File: config.mk
export PLATFORM = asap7
export DESIGN_NAME = latch_capture_reader
export DESIGN_NICKNAME = d
export VERILOG_FILES = /design/src/rtl/latch_capture_reader.sv
export SDC_FILE = /design/constraint.sdc
export NUM_CORES = 1
export LEC_CHECK = 0
export BUFFER_PORTS_ARGS = -buffer_cell BUFx2_ASAP7_75t_R
export CAP_MARGIN = 15
export CORE_UTILIZATION = 30
export CORNER = TC
export DETAILED_ROUTE_END_ITERATION = 8
export PLACE_DENSITY = 0.54
export RECOVER_POWER = 100
export SYNTH_ARGS = -nofsm -noshare
export SYNTH_HDL_FRONTEND = slang
export SYNTH_SLANG_ARGS = --single-unit
File: constraint.sdc
# times in ps, capacitances in fF
create_clock -name clk -period 610 [get_ports clk]
set_input_delay 61 -clock clk [delete_from_list [all_inputs] [get_ports clk]]
set_output_delay 61 -clock clk [all_outputs]
set_load 2 [all_outputs]
File: src/rtl/latch_capture_reader.sv
// Clocked reader for a transparent latch bank: synchronizes enable/Q, captures Q on each
// latch closing into a small FIFO, and flags Q changes while the latch is closed.
//
// state   | meaning
// --------+------------------------------------------------------------
// WAIT    | latch content unknown since reset; wait for the latch to open
// OPEN    | latch transparent; no checks
// CAPTURE | one cycle: push q_s into the FIFO and record it as held value
// CLOSED  | latch closed; any change of q_s against held value is a hold error
module latch_capture_reader #(
  parameter int WIDTH       = 8,
  parameter int DEPTH       = 4,
  parameter int SYNC_STAGES = 2,
  parameter int CNT_W       = 8
) (
  input  logic             clk,
  input  logic             rst_n,
  input  logic             enable,
  input  logic [WIDTH-1:0] Q,
  input  logic             clr_flags,
  output logic             out_valid,
  input  logic             out_ready,
  output logic [WIDTH-1:0] out_data,
  output logic             overflow,
  output logic             hold_err,
  output logic [CNT_W-1:0] capture_cnt
);

  localparam int AW = $clog2(DEPTH);

  typedef enum logic [1:0] {
    S_WAIT    = 2'd0,
    S_OPEN    = 2'd1,
    S_CAPTURE = 2'd2,
    S_CLOSED  = 2'd3
  } state_t;

  state_t state_q, state_d;

  logic [SYNC_STAGES-1:0] en_sync_q;
  logic [WIDTH-1:0]       q_sync_q [SYNC_STAGES];
  logic                   en_s;
  logic [WIDTH-1:0]       q_s;

  logic [WIDTH-1:0] held_q;
  logic [WIDTH-1:0] mem_q [DEPTH];
  logic [AW:0]      wr_ptr_q, rd_ptr_q;
  logic [CNT_W-1:0] capture_cnt_q;
  logic             overflow_q, hold_err_q;

  logic push, hold_chk;
  logic empty, full, pop, push_ok, drop, hold_viol;

  // Both inputs are fully asynchronous to clk; only the last stage is used downstream.
  always_ff @(posedge clk or negedge rst_n) begin
    if (!rst_n) begin
      en_sync_q <= '0;
      for (int i = 0; i < SYNC_STAGES; i++) q_sync_q[i] <= '0;
    end else begin
      en_sync_q <= {en_sync_q[SYNC_STAGES-2:0], enable};
      q_sync_q[0] <= Q;
      for (int i = 1; i < SYNC_STAGES; i++) q_sync_q[i] <= q_sync_q[i-1];
    end
  end

  assign en_s = en_sync_q[SYNC_STAGES-1];
  assign q_s  = q_sync_q[SYNC_STAGES-1];

  always_ff @(posedge clk or negedge rst_n) begin
    if (!rst_n) state_q <= S_WAIT;
    else        state_q <= state_d;
  end

  always_comb begin
    state_d = state_q;
    unique case (state_q)
      S_WAIT:    if (en_s)  state_d = S_OPEN;
      S_OPEN:    if (!en_s) state_d = S_CAPTURE;
      S_CAPTURE: state_d = S_CLOSED;
      S_CLOSED:  if (en_s)  state_d = S_OPEN;
      default:   state_d = S_WAIT;
    endcase
  end

  always_comb begin
    push     = 1'b0;
    hold_chk = 1'b0;
    unique case (state_q)
      S_CAPTURE: push = 1'b1;
      S_CLOSED:  hold_chk = !en_s;
      default:   ;
    endcase
  end

  assign empty     = (wr_ptr_q == rd_ptr_q);
  assign full      = (wr_ptr_q[AW] != rd_ptr_q[AW]) && (wr_ptr_q[AW-1:0] == rd_ptr_q[AW-1:0]);
  assign pop       = !empty && out_ready;
  // A full FIFO still accepts a capture when the head leaves in the same cycle.
  assign push_ok   = push && (!full || pop);
  assign drop      = push && full && !pop;
  assign hold_viol = hold_chk && (q_s != held_q);

  always_ff @(posedge clk or negedge rst_n) begin
    if (!rst_n) begin
      for (int i = 0; i < DEPTH; i++) mem_q[i] <= '0;
      wr_ptr_q <= '0;
      rd_ptr_q <= '0;
    end else begin
      if (push_ok) begin
        mem_q[wr_ptr_q[AW-1:0]] <= q_s;
        wr_ptr_q <= wr_ptr_q + (AW+1)'(1);
      end
      if (pop) rd_ptr_q <= rd_ptr_q + (AW+1)'(1);
    end
  end

  always_ff @(posedge clk or negedge rst_n) begin
    if (!rst_n) begin
      held_q        <= '0;
      capture_cnt_q <= '0;
      overflow_q    <= 1'b0;
      hold_err_q    <= 1'b0;
    end else begin
      if (push) begin
        held_q        <= q_s;
        capture_cnt_q <= capture_cnt_q + CNT_W'(1);
      end
      overflow_q <= drop      || (overflow_q && !clr_flags);
      hold_err_q <= hold_viol || (hold_err_q && !clr_flags);
    end
  end

  assign out_valid   = !empty;
  assign out_data    = empty ? '0 : mem_q[rd_ptr_q[AW-1:0]];
  assign overflow    = overflow_q;
  assign hold_err    = hold_err_q;
  assign capture_cnt = capture_cnt_q;

endmodule

### After elaboration in Yosys (flattened, before gate mapping)

Index checks and enable logic that the tools add are counted.

* bitwise gates (word level): 2
* mux-type cells: 12
* equality and inequality tests: 9
* $lt $le $gt $ge: 3
* add/sub/neg operators: 3
* reduce and logical (&&, ||, !) cells: 20

Operators by type and width (number)
* $bwmux 32: 1
* $mux 8: 4
* $bmux 8 s2: 1
* $demux 8 s2: 1
* $logic_and 1x1->1: 9
* $add 8x1->8 const B: 1
* $ne 8x8->1: 1
* $add 3x1->3 const B: 2
* $ge 3x3->1 const B: 2
* $not 2->3: 2
* $pmux 2 s3: 1
* $logic_not 1->1: 5
* $eq 2x2->1 const B: 2
* $mux 2: 2
* $eq 3x3->1: 1
* $logic_or 1x1->1: 3
* $lt 3x1->1 const B: 1
* $eq 2x1->1 const B: 1
* $eq 2x2->1: 1
* $logic_not 2->1: 1
* $mux 1: 2
* $ne 2x1->1 const B: 1
* $ne 2x2->1 const B: 1
* $reduce_and 2->1: 1
* other kinds (2): 2

* word-level logic and storage cells: 63
* input port bits: 13
* bits in registers: 76
* output and inout port bits: 19

### Longest topological paths before layout

Gate-level depths: netlist (run 1).

* word-level depth: 6
* depth in mapped cells: 7
* mapped depth without buffers: 4

### Worst setup path before layout (run 1)

No wires, ideal clock.

* kind: reg-to-output
* from: register wr_ptr_q[0]
* to: output out_data[0]
* cell stages (with the launch flop): 5
* data required time: 549.0 ps
* buffers on the path: 1
* data arrival time: 203.5 ps
* setup slack: 345.5 ps
* path through: DFFASRHQNx1 -> XOR2x2 -> OR3x1 -> BUFx2 -> OA21x2

* word-level cells in the longest chain between the ends: 2

Ends and longest elaborated chain
* start, declared: line 47 `logic [AW:0] wr_ptr_q, rd_ptr_q;`
* start signal, assigned: line 111 `wr_ptr_q <= wr_ptr_q + (AW+1)'(1);`
* $eq 3x3->1: line 95 `assign empty = (wr_ptr_q == rd_ptr_q);`
* $mux 8: line 134 `assign out_data = empty ? '0 : mem_q[rd_ptr_q[AW-1:0]];`
* end, declared: line 23 `output logic [WIDTH-1:0] out_data,`

No other way between the ends.

### Worst setup path in the final report (run 1)

* from: register rd_ptr_q[1]
* to: output out_data[0]

* word-level cells in the longest chain between the ends: 5
* elaborated cells between the ends (all ways): 6
* those cells by class: eq/ne (1); mux (4); bitwise (1)

Ends and longest elaborated chain
* start, declared: line 47
* start signal, assigned: line 113 `if (pop) rd_ptr_q <= rd_ptr_q + (AW+1)'(1);`
* $not 2->3 (not written as such): line 134
* $bmux 8 s2: line 134
* $mux 8 (not written as such) (2 in series): line 134
* $mux 8 (*): line 134

Every way passes the cells marked *; elsewhere a longest branch is shown, timed or not. The select of a mux whose other input is x is not followed.

==> out/metrics.cfg, run 1 <==
[global_route]
grt_pass1_wl_um=1530
overflow=0
track_usage_pct=5.42
grt_pass1_vias=2940
grt_max_degree=47

[clock_tree]
clkTransAtPathRegs_ps=23
root_buffer=BUFx4
clk_path_buf_depth=2
h-tree-depth=3
cts.sinks=76
numCtsBuffers=9
clk_latency_ps=64
cts_setup_buffers=0
cts_tree=done
cts_resized=0

[drt]
routedWlPerCell_um=1.81
first_iter_violations=86
drt_pass1_iterations=4
wl_m3_um=463
ant_nets=0
viasPerCell=5.99
routed-wl-m4_um=55
drt-m2-wl_um=403
vias=3168
wirelength_um=957
drc=0

[sta]
hold_violations=0
period_needed_ps=426
slew_viol_final=0
relSlewSlack_pct=33.8
setup_ws_ps=184
clock_skew_ps=3.87
fmax_mhz=2350
fin_setup_tns_ps=0
post-route-period-util_pct=69.8
rsz0062_at_grt=no
finalSetupViolCount=0
tightest_slew_ps=212

[floorplan]
io_pins=32
fp-row-count=48
die_w_um=15.2
initial_core_util_pct=30.6
die_y_um=15.2
dieArea_um2=231
core_um2=171

[placement]
routabilityCongestion=0.538
place_inst=505
dpl_worst_slack_ps=231
dp_hpwl_um=670
port_buffers=31

[finish]
fill_cells=846
seq_area_um2=28.8
drive_gt1_share_pct=27.5
synthToLayoutAreaGrowth_pct=17.3
num_antenna_cells=0
multi_input_area_um2=19.8
fin_cells=529
fin_nets=442

[pwr]
ir_drop_uv=2030
power_leakage_nw=37.5
power_density_mw_per_mm2=9720

[synthesis]
synth-seq-cells=76
synth.distinct_cells=27
synth_seq_area_share_pct=55.1
synth_compound_area_share_pct=17.3
ys.flop_type=DFFASRHQNx1
synthArstFlopShare_pct=100
syn_area_um2=52.3
ys_top_cells_by_area=DFFASRHQNx1, AOI21x1, AND3x1
yosysTopAreaCell=DFFASRHQNx1
synthAdderAreaFrac_pct=0
synth_xor_xnor_area_share_pct=7.36
syn-instance-count=318
avgSynthCellArea_um2=0.164
synth_warnings=1
synth_top_cell_area_share_pct=55.1
synth_comb_area_leader=compound AO/OA/AOI/OAI gates
synthSimpleGateAreaFrac_pct=13.7

[critical_path]
crit_fanout=36
crit_top_cell=BUFx2
path_class=flop to output pin
crit_arrival_ps=365
path_cells=BUFx2, XOR2x2, OR3x1, OA21x2, BUFx2
path_buf_inv=2
critical_path.startpoint_type=flop
cp_top_family=buffers and inverters
worst_setup_path_end_kind=output pin
critPathSlowestCell=BUFx2
cpPeakStageDelay_ps=69
crit_required_ps=549

[flow_run]
max_cap_viol_count=0

[status]
status=finished clean

[worst_hold_path]
hold_class=input pin to flop

-- layer usage --
metal	GRT usage, %	part of all wire [%]
M5	2.43	3.7
M2	12.7	42
M3	9.90	48
M7	0	0
M4	1.79	5.7
M6	0	0
-- state kept, by name, indices dropped and copies added (netlist names) --
| signal | flops |
|---|---|
| en_sync_q | 2 |
| overflow | 1 |
| rd_ptr_q | 3 |
| hold_err | 1 |
| q_sync_q | 8 |
| state_q | 2 |
| q_s | 8 |
| wr_ptr_q | 3 |
| capture_cnt | 8 |
| held_q | 8 |
| mem_q | 32 |
-- power breakdown --
group,internal [mW],switching [mW]
logic,0.133,0.117
registers,0.205,0.0484
clock network,0.0426,0.0504
total,0.380,0.216
-- path summary, 6_finish.rpt --
| check | startpoint | to | slack, ps | depth (start not counted) |
|---|---|---|---|---|
| worst max register to register | rd_ptr_q[1] | mem_q[14] | 189 | 5 |
| max in group asynchronous | rst_n | mem_q[28] | 431 | 2 |
| worst min register to register | en_sync_q[0] | en_sync_q[1] | 44 | 1 |
| min in group asynchronous | rst_n | capture_cnt[2] | 33 | 1 |
| worst min-delay path | clr_flags | overflow | 6 | 2 |
| worst max-delay path | rd_ptr_q[1] | out_data[0] | 184 | 5 |
-- cell type report --
cell class	instances	share of cell area, %
tie cells	76	5.42
well taps	96	4.56
multi-input cells	181	32.4
clock inverters	3	0.404
flip-flops and latches	76	47.0
repair buffers	42	4.99
clock buffers	12	2.23
inverters	43	3.07
-- stage by stage --
step / utilization, % / hold slack [ps] / cell area (um^2) / power (mW)
2_1_floorplan: - / 39.8 / 55.6 / 0.464
3_3_place_gp: 34.8 / 46.8 / 59.3 / 0.507
3_5_place_dp: 34.8 / 47.3 / 59.3 / 0.511
4_1_cts: 36.1 / 3.89 / 61.6 / 0.603
5_1_grt: 35.9 / 0.393 / 61.3 / 0.621
6_report: 35.9 / 6.30 / 61.3 / 0.596
-- cell families (layout without fill, tap and decap cells) --
family                    Yosys count  count (layout)
AOI/OAI and AO/OA                  80              80
xor gates and xnor gates           24              24
buffers and inverters              60             100
DFF                                76              76
other                               1              76
and+or+nand+nor                    77              77
-- what timing repair did --
action                     CTS  global route
setup endpoints to repair    0             0
hold buffers                 9             0
hold endpoints to repair     9             0
-- synth_stat cells, drive strengths merged (2+ instances only) --
cell type	instances
OR4	4
BUF	17
XOR2	11
OR3	4
INV	43
DFFASRHQN	76
OA21	18
XNOR2	13
AOI21	41
NAND2	21
OA211	16
AND3	33
NOR2	3
AND2	3
OR5	3
AND4	5
AO21	2
-- cells in the final DEF (no fill, tap or decap), types with 9 or more instances in the layout --
cell type and n:
AND3x1 33, AOI21x1 41, BUFx2 43, BUFx4 9, DFFASRHQNx1 76, INVx1 43, NAND2x1 21, OA211x2 16
OA21x2 18, TIEHIx1 76, XNOR2x2 13, XOR2x2 11
Power figures use the tool's default switching activity.
==> run 2: changes to the inputs <==
Settings changed: ABC_AREA set to 1.
Clock period 610 ps to 400 ps, I/O delays scaled along.
==> out/metrics.cfg, run 2 <==
[sta]
period_needed_ps=356
finalSetupViolCount=0
relSlewSlack_pct=40.0
fmax_mhz=2810
slew_viol_final=0
fin_setup_tns_ps=0
clock_skew_ps=4.27
post-route-period-util_pct=88.9
hold_slack_ps=8.23
tightest_slew_ps=192
rsz0062_at_grt=no
hold_violations=0

[flow_run]
max_cap_viol_count=0

[floorplan]
initial_core_util_pct=30.6
dieArea_um2=237
fp-row-count=49
core_um2=176
io_pins=32
die_w_um=15.4
die_y_um=15.4

[pwr]
power_leakage_nw=37.9
power.total_uw=934
p_clk_share_pct=16.0
power_frac_seq_pct=38.1
power_frac_comb_pct=45.9
switching_share_pct=40.1
power.internal_uw=559
power_density_mw_per_mm2=14300
netSwitchingPower_uw=375
ir_drop_uv=3460

[placement]
port_buffers=31
routabilityCongestion=0.536
place_inst=516
dp_hpwl_um=651

[clock_tree]
clk_latency_ps=66
cts_tree=done
h-tree-depth=3
clk_path_buf_depth=2
cts.sinks=76
cts_resized=0
numCtsBuffers=9
root_buffer=BUFx4
clkTransAtPathRegs_ps=27

[synthesis]
synth_top_cell_area_share_pct=53.4
ys.flop_type=DFFASRHQNx1
syn-instance-count=326
synth_seq_area_share_pct=53.4
ys_top_cells_by_area=DFFASRHQNx1, OAI21x1, AO21x1
synth_most_common_cell=DFFASRHQNx1
synth.top_cells.by_count=DFFASRHQNx1, INVx1, OAI21x1
synth-seq-cells=76
syn_area_um2=54.0
synth.distinct_cells=29
synth_warnings=1
synthArstFlopShare_pct=100
avgSynthCellArea_um2=0.166
yosysTopAreaCell=DFFASRHQNx1

[finish]
largest_reg_flops=32
seq_area_um2=28.8
fill_cells=868
layout_common_cells=DFFASRHQNx1, TIEHIx1, BUFx2
fin_cells=561
multi_input_area_um2=21.1
synthToLayoutAreaGrowth_pct=21.4
top_register=mem_q
fin_nets=471
drive_gt1_share_pct=26.6
utilization_pct=37.1
num_antenna_cells=0

[critical_path]
crit_required_ps=360
crit_arrival_ps=316
worst_setup_path_end_kind=output pin
path_class=flop to output pin
worstRegToRegCells=6
critical_path.startpoint_type=flop
worstReg2RegStart=state_q[1]
cp-startpoint=wr_ptr_q[1]
crit_fanout=11

[drt]
routed-wl-m4_um=53
routedWlPerCell_um=1.69
drc=0
drt-m2-wl_um=399
wirelength_um=947
dr.max_layer_used=M5
ant_nets=0
viasPerCell=5.78
vias=3241
wl_m3_um=467
first_iter_violations=81
drt_pass1_iterations=3

[global_route]
track_usage_pct=5.05
grt_max_degree=43
grt_pass1_vias=3046
overflow=0
grt_pass1_wl_um=1530

[worst_hold_path]
hold_class=input pin to asynchronous set/reset pin

[status]
status=finished clean

-- run 2: changes by cell type after synthesis, moves of 8 or more --
cell,before,now
AND3x1,33,6
AO21x1,2,35
AO22x1,0,8
AOI21x1,41,18
NOR2x1,2,14
OA211x2,16,0
OA21x2,18,9
OAI21x1,1,38
XNOR2x2,13,2
-- run 2: what timing repair did --
| item | in CTS | in global routing |
|---|---|---|
| endpoints found under the hold margin | 22 | 9 |
| setup buffers | 0 | 0 |
| hold buffers | 20 | 9 |
-- run 2: worst max-delay path: stages (launching register included) --
cell and delay, ps:
DFFASRHQNx1 91, XOR2x1 37, NOR2x2 19, NAND2x1 44, OA21x2 35, BUFx2 22
-- run 2: per-layer routing --
| layer | vias up | global-route usage [%] |
|---|---|---|
| M5 | 0 | 1.64 |
| M3 | 124 | 9.67 |
| M7 | - | 0 |
| M4 | 28 | 2.01 |
| M2 | 1851 | 11.5 |
| M6 | 0 | 0 |
| M1 | 1238 | - |
-- run 2: cell families (layout without fill, tap and decap cells) --
| kind of cell | after synthesis | after routing | share of synthesized area, % |
|---|---|---|---|
| buffers and inverters | 62 | 124 | 7.19 |
| other | 1 | 76 | 0.0811 |
| and+or+nand+nor | 57 | 57 | 11.4 |
| AOI/OAI and AO/OA | 109 | 109 | 21.6 |
| xor gates and xnor gates | 21 | 21 | 6.30 |
| DFF | 76 | 76 | 53.4 |
-- run 2: area by class of cell --
| type | instances | share of cell area, % |
|---|---|---|
| multi-input combinational | 187 | 32.1 |
| clock buffer | 9 | 1.40 |
| sequential | 76 | 44.0 |
| inverter | 43 | 3.12 |
| tap | 98 | 4.36 |
| timing repair buffer | 65 | 7.41 |
| clock inverter | 7 | 2.49 |
| tie | 76 | 5.08 |
-- run 2: through the flow --
step           setup slack [ps]  cell area (um^2)
3_5_place_dp               91.7              61.1
5_1_grt                    29.9              65.5
4_1_cts                    38.7              65.1
6_report                   44.4              65.5
3_3_place_gp               95.2              61.1
2_1_floorplan               140              57.2
-- run 2: worst paths after layout --
path                             endpoint  slack (ps)
max                           out_data[6]          44
min                        capture_cnt[2]           8
max reg2reg                      mem_q[3]          63
min reg2reg                        q_s[4]          44
max in group asynchronous     rd_ptr_q[0]         226
min in group clk                 overflow          11
-- run 2: power by group through the flow --
stage | clock [mW] | combinational, mW | sequential, mW
final | 0.149 | 0.429 | 0.356
after global routing | 0.161 | 0.453 | 0.361
after CTS | 0.153 | 0.435 | 0.357
after detailed placement | 0 | 0.430 | 0.364
after global placement | 0 | 0.428 | 0.363
after floorplan | 0 | 0.364 | 0.351
==> run 3: changes to the inputs <==
Clock period 400 ps to 356 ps, I/O delays scaled along.
==> out/metrics.cfg, run 3 (synthesis results as in run 2) <==
[critical_path]
r2r_end=mem_q[29]
path_cells=BUFx3, INVx1, NOR2x1, AO22x1, OA21x2, BUFx2
crit_arrival_ps=302
worstReg2RegStart=state_q[1]
crit_cells=6
r2r_setup_slack_ps=21
worst_setup_path_end_kind=output pin
cp_top_family=buffers and inverters
cpPeakStageDelay_ps=67
critPathSlowestCell=DFFASRHQNx1
path_class=flop to output pin
path_buf_inv=3
crit_required_ps=320
crit_fanout=10
worstRegToRegCells=6
critical_path.startpoint_type=flop

[finish]
synthToLayoutAreaGrowth_pct=21.6
drive_gt1_share_pct=27.3
utilization_pct=37.2
layout_common_cells=DFFASRHQNx1, TIEHIx1, BUFx2
top_register=mem_q
fin_nets=473
largest_reg_flops=32
num_antenna_cells=0

[sta]
fin_setup_tns_ps=0
period_needed_ps=337
rsz0062_at_grt=no
slew_viol_final=0
post-route-period-util_pct=94.7
tightest_slew_ps=220
clock_skew_ps=4.57
relSlewSlack_pct=31.3
setup_ws_ps=18.7
finalSetupViolCount=0
fmax_mhz=2960
hold_violations=0

[floorplan]
fp-row-count=49
io_pins=32
initial_core_util_pct=30.6
die_y_um=15.4
die_w_um=15.4
dieArea_um2=237
core_um2=176

[placement]
port_buffers=31
dpl_worst_slack_ps=50.0
dp_hpwl_um=658
routabilityCongestion=0.538

[worst_hold_path]
hold_class=input pin to asynchronous set/reset pin

[clock_tree]
clkTransAtPathRegs_ps=29
root_buffer=BUFx4
h-tree-depth=3
numCtsBuffers=9
cts.sinks=76
clk_latency_ps=66
clk_path_buf_depth=2
cts_tree=done

[pwr]
power_leakage_nw=38.4
power_density_mw_per_mm2=16100
ir_drop_uv=4310

[global_route]
grt_pass1_vias=3113
grt_pass1_wl_um=1560
overflow=0
grt_max_degree=48
track_usage_pct=5.21

[drt]
drt_pass1_iterations=2
wirelength_um=953
drc=0
routedWlPerCell_um=1.69
ant_nets=0
viasPerCell=5.78
vias=3252
first_iter_violations=111

[flow_run]
max_cap_viol_count=0

[status]
status=finished clean

==> run 3: per-stage QoR <==
stage / hold slack, ps / power (mW) / std cells / cell area (um^2)
2_1_floorplan: 14.4 / 0.803 / 401 / 57.2
3_3_place_gp: 41.0 / 0.895 / 518 / 61.3
3_5_place_dp: 41.1 / 0.898 / 518 / 61.3
4_1_cts: 4.24 / 1.07 / 563 / 65.7
5_1_grt: 2.90 / 1.10 / 563 / 65.6
6_report: 1.37 / 1.06 / 563 / 65.6
==> run 3: worst max-delay path by stage <==
stage	from	to	slack, ps
after detailed placement	state_q[1]	mem_q[28]	50
after CTS	rd_ptr_q[1]	out_data[5]	2
final	rd_ptr_q[0]	out_data[7]	19
after global placement	state_q[1]	mem_q[29]	56
after global routing	rd_ptr_q[0]	out_data[7]	2
after floorplan	state_q[1]	mem_q[24]	96
==> run 3: timing repair <==
item	4_1_cts	5_1_grt
setup buffers	0	0
hold buffers	29	0
setup endpoints to repair	0	8
resized for setup	0	1
hold endpoints to repair	40	0
==> run 3: layout make-up <==
type	count	area [um^2]
inverters	43	2.04
tie cells	76	3.32
fillers	860	111
repair buffers	67	5.03
multi-input cells	187	21.2
clock buffers	9	0.919
flip-flops and latches	76	28.8
clock inverters	7	1.44
well taps	98	2.86
==> run 3: report_power, final <==
part           total, mW  switching [mW]  internal (mW)
logic              0.491           0.262          0.229
registers          0.398          0.0553          0.343
clock network      0.169           0.108         0.0603
total               1.06           0.426          0.632
==> run 3: layer usage <==
layer	GRT usage [%]	vias to the layer above	routed length, um
M2	11.2	1876	379
M6	0	0	0
M5	1.46	0	25
M7	0	-	0
M1	-	1243	-
M3	10.6	107	492
M4	2.23	26	56
